File: src/rtl/rom_stream_pkg.sv
// Shared constants and FSM state type for the ROM streamer.
package rom_stream_pkg;

    localparam int ADDR_W = 3;
    localparam int DATA_W = 4;
    localparam int LEN_W  = 4;
    localparam int DEPTH  = 2 ** ADDR_W;

    typedef enum logic {
        IDLE   = 1'b0,
        STREAM = 1'b1
    } state_e;

endpackage

File: src/rtl/rom_stream_ctr.sv
// Address pointer and remaining-word counter for the ROM streamer.
// Loads a start address and a saturated length, and advances with wrap at DEPTH.
module rom_stream_ctr
    import rom_stream_pkg::*;
(
    input  logic              clk,
    input  logic              rst_n,
    input  logic              load_i,
    input  logic [ADDR_W-1:0] addr_i,
    input  logic [LEN_W-1:0]  len_i,
    input  logic              advance_i,
    output logic [ADDR_W-1:0] ptr_o,
    output logic              last_o,
    output logic              empty_o
);

    logic [ADDR_W-1:0] ptr_q, ptr_d;
    logic [LEN_W-1:0]  remaining_q, remaining_d;
    logic [LEN_W-1:0]  len_sat;

    // Lengths beyond the table size would re-read words, so clamp to one full pass.
    assign len_sat = (len_i > LEN_W'(DEPTH)) ? LEN_W'(DEPTH) : len_i;

    // NOTE: every signal written here gets a default first, so no latch can be inferred.
    always_comb begin
        ptr_d       = ptr_q;
        remaining_d = remaining_q;
        if (load_i) begin
            ptr_d       = addr_i;
            remaining_d = len_sat;
        end else if (advance_i) begin
            ptr_d       = ptr_q + 1'b1;
            remaining_d = remaining_q - 1'b1;
        end
    end

    // NOTE: state registers use non-blocking assignments so all flops update together.
    always_ff @(posedge clk or negedge rst_n) begin
        if (!rst_n) begin
            ptr_q       <= '0;
            remaining_q <= '0;
        end else begin
            ptr_q       <= ptr_d;
            remaining_q <= remaining_d;
        end
    end

    assign ptr_o   = ptr_q;
    assign last_o  = (remaining_q == LEN_W'(1));
    assign empty_o = (remaining_q == '0);

endmodule

File: src/rtl/rom_streamer.sv
// Streams a run of ROM words onto a valid/ready interface with a last flag.
// Optional ROM_STREAMER_PARITY_EN adds a registered even-parity output m_parity.
module rom_streamer
    import rom_stream_pkg::*;
(
    input  logic              clk,
    input  logic              rst_n,
    input  logic              start,
    input  logic [ADDR_W-1:0] start_addr,
    input  logic [LEN_W-1:0]  length,
    output logic              busy,
    output logic              done,
    output logic [ADDR_W-1:0] rom_addr,
    input  logic [DATA_W-1:0] rom_data,
    output logic              m_valid,
    input  logic              m_ready,
    output logic [DATA_W-1:0] m_data,
    output logic              m_last
`ifdef ROM_STREAMER_PARITY_EN
   ,output logic              m_parity
`endif
);

    state_e            state_q, state_d;
    logic              done_q, done_d;
    logic              valid_q, valid_d;
    logic [DATA_W-1:0] data_q, data_d;
    logic              last_q, last_d;
    logic              cmd_load;
    logic              advance;
    logic              ctr_last;
    logic              ctr_empty;

    rom_stream_ctr u_ctr (
        .clk       (clk),
        .rst_n     (rst_n),
        .load_i    (cmd_load),
        .addr_i    (start_addr),
        .len_i     (length),
        .advance_i (advance),
        .ptr_o     (rom_addr),
        .last_o    (ctr_last),
        .empty_o   (ctr_empty)
    );

    always_comb begin
        state_d  = state_q;
        done_d   = 1'b0;
        valid_d  = valid_q;
        data_d   = data_q;
        last_d   = last_q;
        cmd_load = 1'b0;
        advance  = 1'b0;
        unique case (state_q)
            IDLE: begin
                if (start) begin
                    if (length != '0) begin
                        cmd_load = 1'b1;
                        state_d  = STREAM;
                    end else begin
                        done_d = 1'b1;
                    end
                end
            end
            STREAM: begin
                // Refill the output register whenever it is empty or being drained.
                if (!ctr_empty && (!valid_q || m_ready)) begin
                    data_d  = rom_data;
                    valid_d = 1'b1;
                    last_d  = ctr_last;
                    advance = 1'b1;
                end else if (valid_q && m_ready) begin
                    valid_d = 1'b0;
                    last_d  = 1'b0;
                    if (last_q) begin
                        state_d = IDLE;
                        done_d  = 1'b1;
                    end
                end
            end
            default: state_d = IDLE;
        endcase
    end

    always_ff @(posedge clk or negedge rst_n) begin
        if (!rst_n) begin
            state_q <= IDLE;
            done_q  <= 1'b0;
            valid_q <= 1'b0;
            data_q  <= '0;
            last_q  <= 1'b0;
        end else begin
            state_q <= state_d;
            done_q  <= done_d;
            valid_q <= valid_d;
            data_q  <= data_d;
            last_q  <= last_d;
        end
    end

    assign busy    = (state_q == STREAM);
    assign done    = done_q;
    assign m_valid = valid_q;
    assign m_data  = data_q;
    assign m_last  = last_q;

`ifdef ROM_STREAMER_PARITY_EN
    logic parity_q;

    // Loaded on exactly the same condition as data_q, so it holds with it under stall.
    always_ff @(posedge clk or negedge rst_n) begin
        if (!rst_n) begin
            parity_q <= 1'b0;
        end else if (advance) begin
            parity_q <= ^rom_data;
        end
    end

    assign m_parity = parity_q;
`endif

endmodule

File: config.mk
export PLATFORM = ihp-sg13g2
export DESIGN_NAME = rom_streamer
export DESIGN_NICKNAME = d
export VERILOG_FILES = /design/src/rtl/rom_stream_pkg.sv /design/src/rtl/rom_stream_ctr.sv /design/src/rtl/rom_streamer.sv
export SDC_FILE = /design/constraint.sdc
export NUM_CORES = 1
export LEC_CHECK = 0
export ABC_AREA = 1
export CAP_MARGIN = 20
export CORE_MARGIN = 24
export CORE_UTILIZATION = 30
export CTS_CLUSTER_DIAMETER = 60
export DETAILED_ROUTE_END_ITERATION = 16
export DONT_BUFFER_PORTS = 1
export PLACE_DENSITY = 0.42
export SLEW_MARGIN = 20
export SYNTH_ARGS = -nofsm -noshare
export SYNTH_HDL_FRONTEND = slang
export SYNTH_SLANG_ARGS = --single-unit
File: constraint.sdc
create_clock -name clk -period 1 [get_ports clk]
set_clock_uncertainty 0.1 [all_clocks]
set_input_delay 0.1 -clock clk [delete_from_list [all_inputs] [get_ports clk]]
set_output_delay 0.1 -clock clk [all_outputs]
set_load 0.1 [all_outputs]
==> results_dict.tcl, run 1 <==
set metrics [dict create \
    status "finished clean" \
    die_area_um2 14170 \
    hpwl_um 2383 \
    hold_depth 4 \
    clk_latency_ns 0.18 \
    cts.reportedPaths.clkPinSlew_ns 0.04 \
    total_power_mw 3.433 \
    worst-path-max-fanout 4 \
    vias 690 \
    io_pins 26 \
    worstHoldEndpoint "u_ctr.ptr_o[0]$_DFFE_PN0P_" \
    crit_family "buffers and inverters" \
    worstMarginPinSlew_ns 0.4191 \
    drv_fanout 0 \
    switching_share_pct 42.60 \
    critPathRequiredTime_ns 0.80 \
    ir_drop_mv 9.498 \
    drt_iter0_markers 41 \
    drv_slew 0 \
    maxCapViolCount 0 \
    reg2reg_slack_ns 0.07 \
    hold_ws_ns 0.008027 \
    cts_tree "done" \
    rows 18 \
    final_hold_viol_count 0 \
    cts.sink_count 15 \
    die_h_um 119.0 \
    wl_metal3_um 1537 \
    cts_buffer_depth 2 \
    syn_nets 113 \
    r2r-start "u_ctr.remaining_q[2]$_DFFE_PN0P_" \
    rsz0062_at_grt "no" \
    clkPwrFrac_pct 9.9 \
    cp.arrival_ns 0.73 \
    final_antenna_net_count 0 \
    min_period_ns 0.9332 \
    tap_cells 0 \
    drt-total-wl_um 2967 \
    cpMaxStageDelayCell "buf_1" \
    area_growth_pct 26.50 \
    routed_via_density 5.267 \
    min_from "start_addr[0]" \
    ys_warn_count 1 \
    die_x_um 119.0 \
    wl_metal4_um 13 \
    start_util_pct 31.52 \
    drive_gt1_share_pct 36.64 \
    globalRouteOverflowTotal 0 \
    portBuffers 0 \
    holdCritPathClass "input port to register" \
    diodes 0 \
    power_switching_mw 1.463 \
    setup_viol 0 \
    slew-limit-headroom_pct 83.29 \
    intPower_mw 1.971 \
    start_kind "register" \
    slowest_delay_ns 0.35 \
    grt_antenna_before_repair 0 \
    grt_max_degree 16 \
    p_comb_share_pct 49.8 \
    fmax_ghz 1.072 \
    powerDensity_nw_per_um2 1794 \
    r2r_cells 5 \
    globalplace.congestion 0.4960 \
    ys_seq_elements 15 \
    synth.distinct_cells 18 \
    final.period_utilization_pct 93.32 \
    first_pass_iters 2 \
    grtUsageTotal_pct 3.107 \
    cts_root_buf "buf_4" \
    numCtsBuffers 5 \
    crit_chain "buf_1" \
    layout.nets 146 \
    rr_endpoint "m_data[3]$_DFFE_PN0P_" \
    syn_avg_cell_area_um2 15.44 \
    yosysSeqAreaShare_pct 48.56 \
    post-route-drc-count 0 \
    cts_setup_buffers 0 \
    core_area_um2 4801 \
    synth_area_um2 1513 \
    leakage_nw 189.0 \
    cts_max_level 2 \
    setup.worst_path.class "register to primary output" \
    end_kind "primary output" \
    wirelength_metal2_um 1416 \
    cp_num_buf_inv 1 \
    syn_inst 98 \
    power_frac_seq_pct 40.3 \
    grt_pass1_wl_um 4600 \
    wl_per_cell_um 22.65 \
    grt_pass1_vias 755 \
]
==> cell usage after synthesis (all sizes together) <==
| master | number | area (µm²) |
|---|---|---|
| xnor2 | 3 | 43.55 |
| a21oi | 1 | 14.52 |
| nand3 | 8 | 72.58 |
| mux2 | 4 | 79.83 |
| xor2 | 1 | 14.52 |
| nand4 | 2 | 21.77 |
| nand2 | 40 | 315.7 |
| nor2b | 2 | 18.14 |
| nand2b | 1 | 9.072 |
| dfrbpq | 15 | 734.8 |
| inv | 8 | 61.69 |
| o21ai | 5 | 45.36 |
| and2 | 1 | 9.072 |
| nor2 | 7 | 72.58 |
==> cell type report <==
| type | count | area (µm²) |
|---|---|---|
| Sequential cell | 15 | 745.7 |
| Inverter | 8 | 61.69 |
| Multi-Input combinational cell | 75 | 720.3 |
| Clock buffer | 6 | 79.83 |
| Clock inverter | 1 | 5.443 |
| Timing Repair Buffer | 26 | 301.2 |
| Fill cell | 319 | 2887 |
==> registers in the layout, indices dropped and copies added (netlist names) <==
name,count
m_data,4
u_ctr.remaining_q,4
u_ctr.ptr_o,3
busy,1
done,1
m_last,1
m_valid,1
==> worst max-delay path by stage <==
stage	from	slack [ns]	end	depth (start not counted)
finish	u_ctr.ptr_o[1]$_DFFE_PN0P_	0.07	rom_addr[1]	1
floorplan	busy$_DFF_PN0_	-0.08	u_ctr.remaining_q[0]$_DFFE_PN0P_	7
detailed placement	u_ctr.remaining_q[1]$_DFFE_PN0P_	0.04	m_data[3]$_DFFE_PN0P_	5
global route	u_ctr.remaining_q[0]$_DFFE_PN0P_	0.0008	u_ctr.ptr_o[0]$_DFFE_PN0P_	7
global placement	u_ctr.remaining_q[1]$_DFFE_PN0P_	0.04	m_data[3]$_DFFE_PN0P_	5
CTS	u_ctr.ptr_o[2]$_DFFE_PN0P_	0.02	rom_addr[2]	1
==> power groups by stage <==
stage          logic [mW]  clock network, mW  registers [mW]
3_5_place_dp         1.68                  0            1.39
6_report             1.71              0.340            1.38
2_1_floorplan       0.676                  0            2.04
4_1_cts              1.71              0.355            1.38
5_1_grt              1.85              0.379            1.41
3_3_place_gp         1.70                  0            1.39
==> per-stage QoR <==
stage                     TNS [ns]  instance area (µm²)  utilization, %  instances  worst slack, ns
after global routing             0                 1914           39.87        131        0.0007780
after detailed placement         0                 1675           34.88        115          0.03958
after floorplan            -0.6181                 1526               -         98         -0.08076
final                            0                 1914           39.87        131          0.06684
after global placement           0                 1675           34.88        115          0.03842
after CTS                        0                 1874           39.04        129          0.02230
==> cells in the final DEF (no fill, tap or decap) <==
cell type	count
a21oi_2	1
and2_1	1
buf_1	6
buf_2	11
buf_4	7
buf_8	1
dfrbpq_1	9
dfrbpq_2	6
dlygate4sd2_1	1
dlygate4sd3_1	6
inv_1	5
inv_2	1
inv_4	3
mux2_2	4
nand2_1	32
nand2_2	8
nand2b_1	1
nand3_1	8
nand4_1	2
nor2_1	1
nor2_2	6
nor2b_1	2
o21ai_1	5
xnor2_1	3
xor2_1	1
==> cell families (layout without fill, tap and decap cells) <==
kind of cell | count (synthesis) | after routing | synth area share, %
simple gates | 61 | 61 | 34.29
xor+xnor | 4 | 4 | 3.837
flops | 15 | 15 | 48.56
compound gates | 6 | 6 | 3.957
mux | 4 | 4 | 5.276
buf+inv | 8 | 41 | 4.077
==> per-layer routing <==
layer / GRT usage, % / part of all wire [%]
Metal2: 6.434 / 48
Metal3: 6.001 / 52
Metal4: 0 / 0.44
Metal5: 0 / 0
==> what timing repair did <==
| action | 4_1_cts | 5_1_grt |
|---|---|---|
| hold buffers | 7 | 0 |
| endpoints found under the hold margin | 21 | 0 |
| gates resized for setup | 0 | 7 |
| endpoints found under the setup margin | 0 | 11 |
No activity file was read; power rests on OpenSTA's default activity.
==> run 2: changes to the inputs <==
- CELL_PAD_IN_SITES_DETAIL_PLACEMENT: default -> 0
- CELL_PAD_IN_SITES_GLOBAL_PLACEMENT: default -> 2
- PLACE_DENSITY: 0.42 -> 0.64
==> run 2 against run 1 <==
  * Wire length increased by 1.9%
  * Critical path depth unchanged
  * Clock power about the same
  * Flip-flop and latch count unchanged
  * Register-to-register slack about the same
  * Global-route usage increased by 0.087 points
  * Total power increased by 1.1%
  * Largest cell class unchanged
==> results_dict.tcl, run 2 (same netlist as run 1, synthesis figures left out) <==
set metrics [dict create \
    status "finished clean" \
    first_pass_iters 4 \
    cp.arrival_ns 0.74 \
    leakage_nw 186.5 \
    layout_common_cells "nand2_1, buf_1, buf_2" \
    worst-path-max-fanout 4 \
    grt_pass1_wl_um 4730 \
    grt_max_degree 16 \
    dpl_cell_area_um2 1673 \
    drt-total-wl_um 3024 \
    cts_tree "done" \
    vias 718 \
    layout_commonest_cell "nand2_1" \
    fin_util_pct 40.51 \
    post-route-drc-count 0 \
    final_cell_area_um2 1945 \
    crit_chain "buf_1" \
    cts_buffer_depth 2 \
    cts.reportedPaths.clkPinSlew_ns 0.04 \
    worstMarginPinSlew_ns 0.4209 \
    core_area_um2 4801 \
    hold_ws_ns 0.01479 \
    setup_tns_ns 0 \
    cts_max_level 2 \
    die_h_um 119.0 \
    drv_slew 0 \
    setup_viol 0 \
    drt_iter0_markers 32 \
    setup.worst_path.class "register to primary output" \
    grt_pass1_vias 780 \
    min_period_ns 0.9366 \
    slew-limit-headroom_pct 83.21 \
    hpwl_um 2411 \
    globalRouteOverflowTotal 0 \
    cts.sink_count 15 \
    tap_cells 0 \
    final_antenna_net_count 0 \
    diodes 0 \
    cpMaxStageDelayCell "buf_1" \
    final_hold_viol_count 0 \
    io_pins 26 \
    die_area_um2 14170 \
    final.period_utilization_pct 93.66 \
    grtUsageTotal_pct 3.194 \
    end_kind "primary output" \
    fmax_ghz 1.068 \
    start_kind "register" \
    numCtsBuffers 5 \
    holdCritPathClass "input port to register" \
    portBuffers 0 \
    rsz0062_at_grt "no" \
    slowest_delay_ns 0.35 \
    routed_via_density 5.398 \
    area_growth_pct 28.54 \
    crit_family "buffers and inverters" \
    globalplace.congestion 0.5213 \
    cp_num_buf_inv 1 \
    ir_drop_mv 9.437 \
    rows 18 \
    grt_antenna_before_repair 0 \
    layout.nets 148 \
    cts_root_buf "buf_4" \
    wl_per_cell_um 22.74 \
    total_power_mw 3.472 \
    die_x_um 119.0 \
    drv_fanout 0 \
    maxCapViolCount 0 \
    clk_latency_ns 0.18 \
    drive_gt1_share_pct 36.84 \
    powerDensity_nw_per_um2 1785 \
    critPathRequiredTime_ns 0.80 \
    start_util_pct 31.52 \
]
-- run 2: cell count changes in the layout (fill, tap and decap cells not counted), sizes merged --
| cell | delta |
|---|---|
| buf | +2 |
-- run 2: worst min-delay path: cells and delay by family --
kind | cells | cell delay (ns)
AND/OR/NAND/NOR | 4 | 0.16
-- run 2: what timing repair did --
action,4_1_cts,5_1_grt
hold endpoints to repair,21,0
setup buffers,0,2
gates resized for setup,0,10
endpoints found under the setup margin,0,12
hold buffers,7,0
-- run 2: layout make-up --
| class | instances | area [µm²] |
|---|---|---|
| clock buffer | 6 | 79.83 |
| clock inverter | 1 | 5.443 |
| sequential | 15 | 749.3 |
| fill | 323 | 2856 |
| multi-input combinational | 75 | 720.3 |
| timing repair buffer | 28 | 328.4 |
| inverter | 8 | 61.69 |
-- run 2: final timing paths --
| path | from | endpoint | slack, ns | cells past startpoint |
|---|---|---|---|---|
| min reg2reg | u_ctr.remaining_q[3]$_DFFE_PN0P_ | u_ctr.remaining_q[3]$_DFFE_PN0P_ | 0.20 | 2 |
| min in group asynchronous | rst_n | u_ctr.ptr_o[0]$_DFFE_PN0P_ | 0.54 | 2 |
| min | start_addr[1] | u_ctr.ptr_o[1]$_DFFE_PN0P_ | 0.01 | 4 |
| max | u_ctr.ptr_o[1]$_DFFE_PN0P_ | rom_addr[1] | 0.06 | 1 |
| max in group asynchronous | rst_n | u_ctr.remaining_q[3]$_DFFE_PN0P_ | 0.20 | 2 |
| max reg2reg | u_ctr.remaining_q[0]$_DFFE_PN0P_ | m_data[1]$_DFFE_PN0P_ | 0.08 | 5 |
-- run 2: through the flow --
stage          setup slack [ns]  instances
2_1_floorplan          -0.08076         98
3_3_place_gp            0.03163        115
3_5_place_dp            0.02779        115
4_1_cts                 0.01576        129
5_1_grt                 0.01121        133
6_report                0.06337        133
-- run 2: power by group --
part           total [mW]  internal (mW)  switching [mW]
clock network       0.338          0.197           0.140
logic                1.75          0.560            1.19
registers            1.39           1.24           0.149
total                3.47           2.00            1.48
-- run 2: metal layers --
metal | GRT usage, % | vias to the layer above | wire, µm
Metal2 | 6.903 | 316 | 1421
Metal3 | 5.950 | 5 | 1587
Metal1 | - | 397 | -
Metal5 | 0 | - | 0
Metal4 | 0 | 0 | 15
==> run 3: changes to the inputs <==
- CORE_MARGIN: 24 -> 20
- PLACE_DENSITY: 0.64 -> 0.66
- clock period: 1 -> 0.8 ns (I/O delays scaled with it)
==> run 3 against run 2 <==
  * The flow now finishes with violations (negative setup slack)
  * Clock-buffer cell count grew 1
  * Final cell count grew 20%
  * First-iteration DRC count grew 34%
  * Combinational power up 65%
  * Worst hold slack worse by 0.011 ns
  * Non-clock buffer count grew 25
  * Critical path depth grew 5
  * Sequential power up 23%
  * Global-route usage grew 0.97 points
  * Clock power up 34%
  * Final area grew 20%
  * Worst setup slack worse by 0.21 ns
  * Critical path type is now register to register
==> results_dict.tcl, run 3 (same netlist as run 1, synthesis figures left out) <==
set metrics [dict create \
    end_kind "register" \
    area_growth_pct 54.80 \
    globalplace.congestion 0.5228 \
    die_h_um 111.0 \
    layout_common_cells "nand2_1, buf_1, nand2_2, buf_4, dlygate4sd3_1" \
    grt_util_metal4_pct 0 \
    slowest_delay_ns 0.19 \
    grt_pass1_wl_um 5536 \
    cts_tree "done" \
    ir_drop_mv 10.17 \
    power_frac_seq_pct 33.8 \
    crit_chain "nor2_2 -> nand2_2 -> nand2_2 -> buf_2 -> buf_8 -> mux2_2" \
    drt-total-wl_um 3353 \
    hpwl_um 2432 \
    powerDensity_nw_per_um2 2155 \
    final.period_utilization_pct 117.8 \
    final_antenna_net_count 0 \
    tap_cells 0 \
    cts_max_level 2 \
    start_kind "register" \
    clkPwrFrac_pct 9.0 \
    drt_iter0_markers 43 \
    fin_ws_ns -0.1420 \
    die_area_um2 12330 \
    leakage_nw 172.1 \
    grtUsageTotal_pct 4.165 \
    worstMarginPinSlew_ns 0.2323 \
    final_hold_viol_count 0 \
    drv_slew 0 \
    cts.sink_count 15 \
    post-route-drc-count 0 \
    grtUsagemetal3_pct 7.009 \
    start_util_pct 31.52 \
    rows 18 \
    layout_commonest_cell "nand2_1" \
    diodes 0 \
    critPathRequiredTime_ns 0.76 \
    cp_num_buf_inv 2 \
    top_usage_layer "Metal2" \
    layout.nets 173 \
    total_power_mw 5.048 \
    grtUsagemetal2_pct 10.02 \
    crit_family "simple AND/OR/NAND/NOR gates" \
    holdCritPathClass "input port to register" \
    first_pass_iters 4 \
    worst-path-max-fanout 6 \
    status "finished with violations" \
    switching_share_pct 39.58 \
    setup.worst_path.class "register to register" \
    cpMostUsedCell "nand2_2" \
    numCtsBuffers 5 \
    cpMaxStageDelayCell "dfrbpq_2" \
    setup_tns_ns -1.441 \
    clk_latency_ns 0.18 \
    power_switching_mw 1.998 \
    min_period_ns 0.9420 \
    die_x_um 111.0 \
    p_comb_share_pct 57.2 \
    setup_viol 16 \
    drive_gt1_share_pct 37.74 \
    routed_via_density 5.013 \
    core_area_um2 4801 \
    intPower_mw 3.050 \
    violations "negative setup slack" \
    rsz0062_at_grt "yes" \
    drv_fanout 0 \
    wl_per_cell_um 21.09 \
    grt_max_degree 16 \
    grt_pass1_vias 897 \
    fmax_ghz 1.062 \
    grt_antenna_before_repair 0 \
    cts_buffer_depth 2 \
    maxCapViolCount 0 \
    vias 797 \
    io_pins 26 \
    portBuffers 0 \
    cts_root_buf "buf_4" \
    cp.arrival_ns 0.91 \
    globalRouteOverflowTotal 0 \
    cts.reportedPaths.clkPinSlew_ns 0.04 \
    slew-limit-headroom_pct 90.74 \
]
[run 3: cell types whose count changed in the layout (fill, tap and decap cells not counted), sizes merged]
cell / previous run / this run
buf: 27 / 48
dlygate4sd3: 6 / 11
[run 3: area by class of cell]
cell class | instances | area [µm²]
clock inverter | 1 | 5.443
fill | 286 | 2459
inverter | 8 | 61.69
sequential | 15 | 749.3
multi-input combinational | 75 | 731.2
timing repair buffer | 53 | 707.6
clock buffer | 7 | 87.09
[run 3: worst register-to-register path: stages (launching register included)]
cell	delay, ns
dfrbpq_2	0.19
nor2_2	0.08
nand2_2	0.07
nand2_2	0.05
buf_2	0.09
buf_8	0.08
mux2_2	0.17
[run 3: through the flow]
| step | setup WS (ns) | cells | hold WS, ns | instance area, µm² | util, % |
|---|---|---|---|---|---|
| after floorplan | -0.2808 | 98 | 0.07701 | 1526 | - |
| after global placement | -0.1156 | 132 | 0.08886 | 1840 | 38.32 |
| after detailed placement | -0.1299 | 132 | 0.08917 | 1840 | 38.32 |
| after CTS | -0.1095 | 157 | 0.0004891 | 2279 | 47.47 |
| after global routing | -0.1771 | 159 | 0.02141 | 2342 | 48.79 |
| final | -0.1420 | 159 | 0.003531 | 2342 | 48.79 |
[run 3: power groups by stage]
stage | clock, mW | sequential, mW | combinational, mW
2_1_floorplan | 0 | 2.55 | 0.846
3_3_place_gp | 0 | 1.69 | 2.37
3_5_place_dp | 0 | 1.70 | 2.37
4_1_cts | 0.464 | 1.70 | 2.78
5_1_grt | 0.500 | 1.74 | 3.11
6_report | 0.452 | 1.71 | 2.89
[run 3: layer usage]
layer	up-vias	wire length, µm
Metal5	-	0
Metal4	0	10
Metal3	2	1570
Metal2	345	1772
Metal1	450	-
[run 3: path summary, 6_finish.rpt]
check / endpoint / slack [ns] / startpoint / depth (start not counted)
min in group asynchronous: u_ctr.ptr_o[0]$_DFFE_PN0P_ / 0.27 / rst_n / 1
max in group asynchronous: done$_DFF_PN0_ / 0.14 / rst_n / 2
worst min-delay path: u_ctr.ptr_o[2]$_DFFE_PN0P_ / 0.004 / start_addr[2] / 4
worst max-delay path: m_data[0]$_DFFE_PN0P_ / -0.14 / u_ctr.remaining_q[1]$_DFFE_PN0P_ / 6
worst max register to register: m_data[0]$_DFFE_PN0P_ / -0.14 / u_ctr.remaining_q[1]$_DFFE_PN0P_ / 6
worst min register to register: u_ctr.ptr_o[1]$_DFFE_PN0P_ / 0.21 / u_ctr.ptr_o[1]$_DFFE_PN0P_ / 2
[run 3: timing repair]
item / 4_1_cts / 5_1_grt
endpoints found under the setup margin: 19 / 29
gates resized for setup: 11 / 14
pin swaps: 10 / 5
setup buffers: 5 / 2
hold buffers: 12 / 0
hold endpoints to repair: 25 / 0
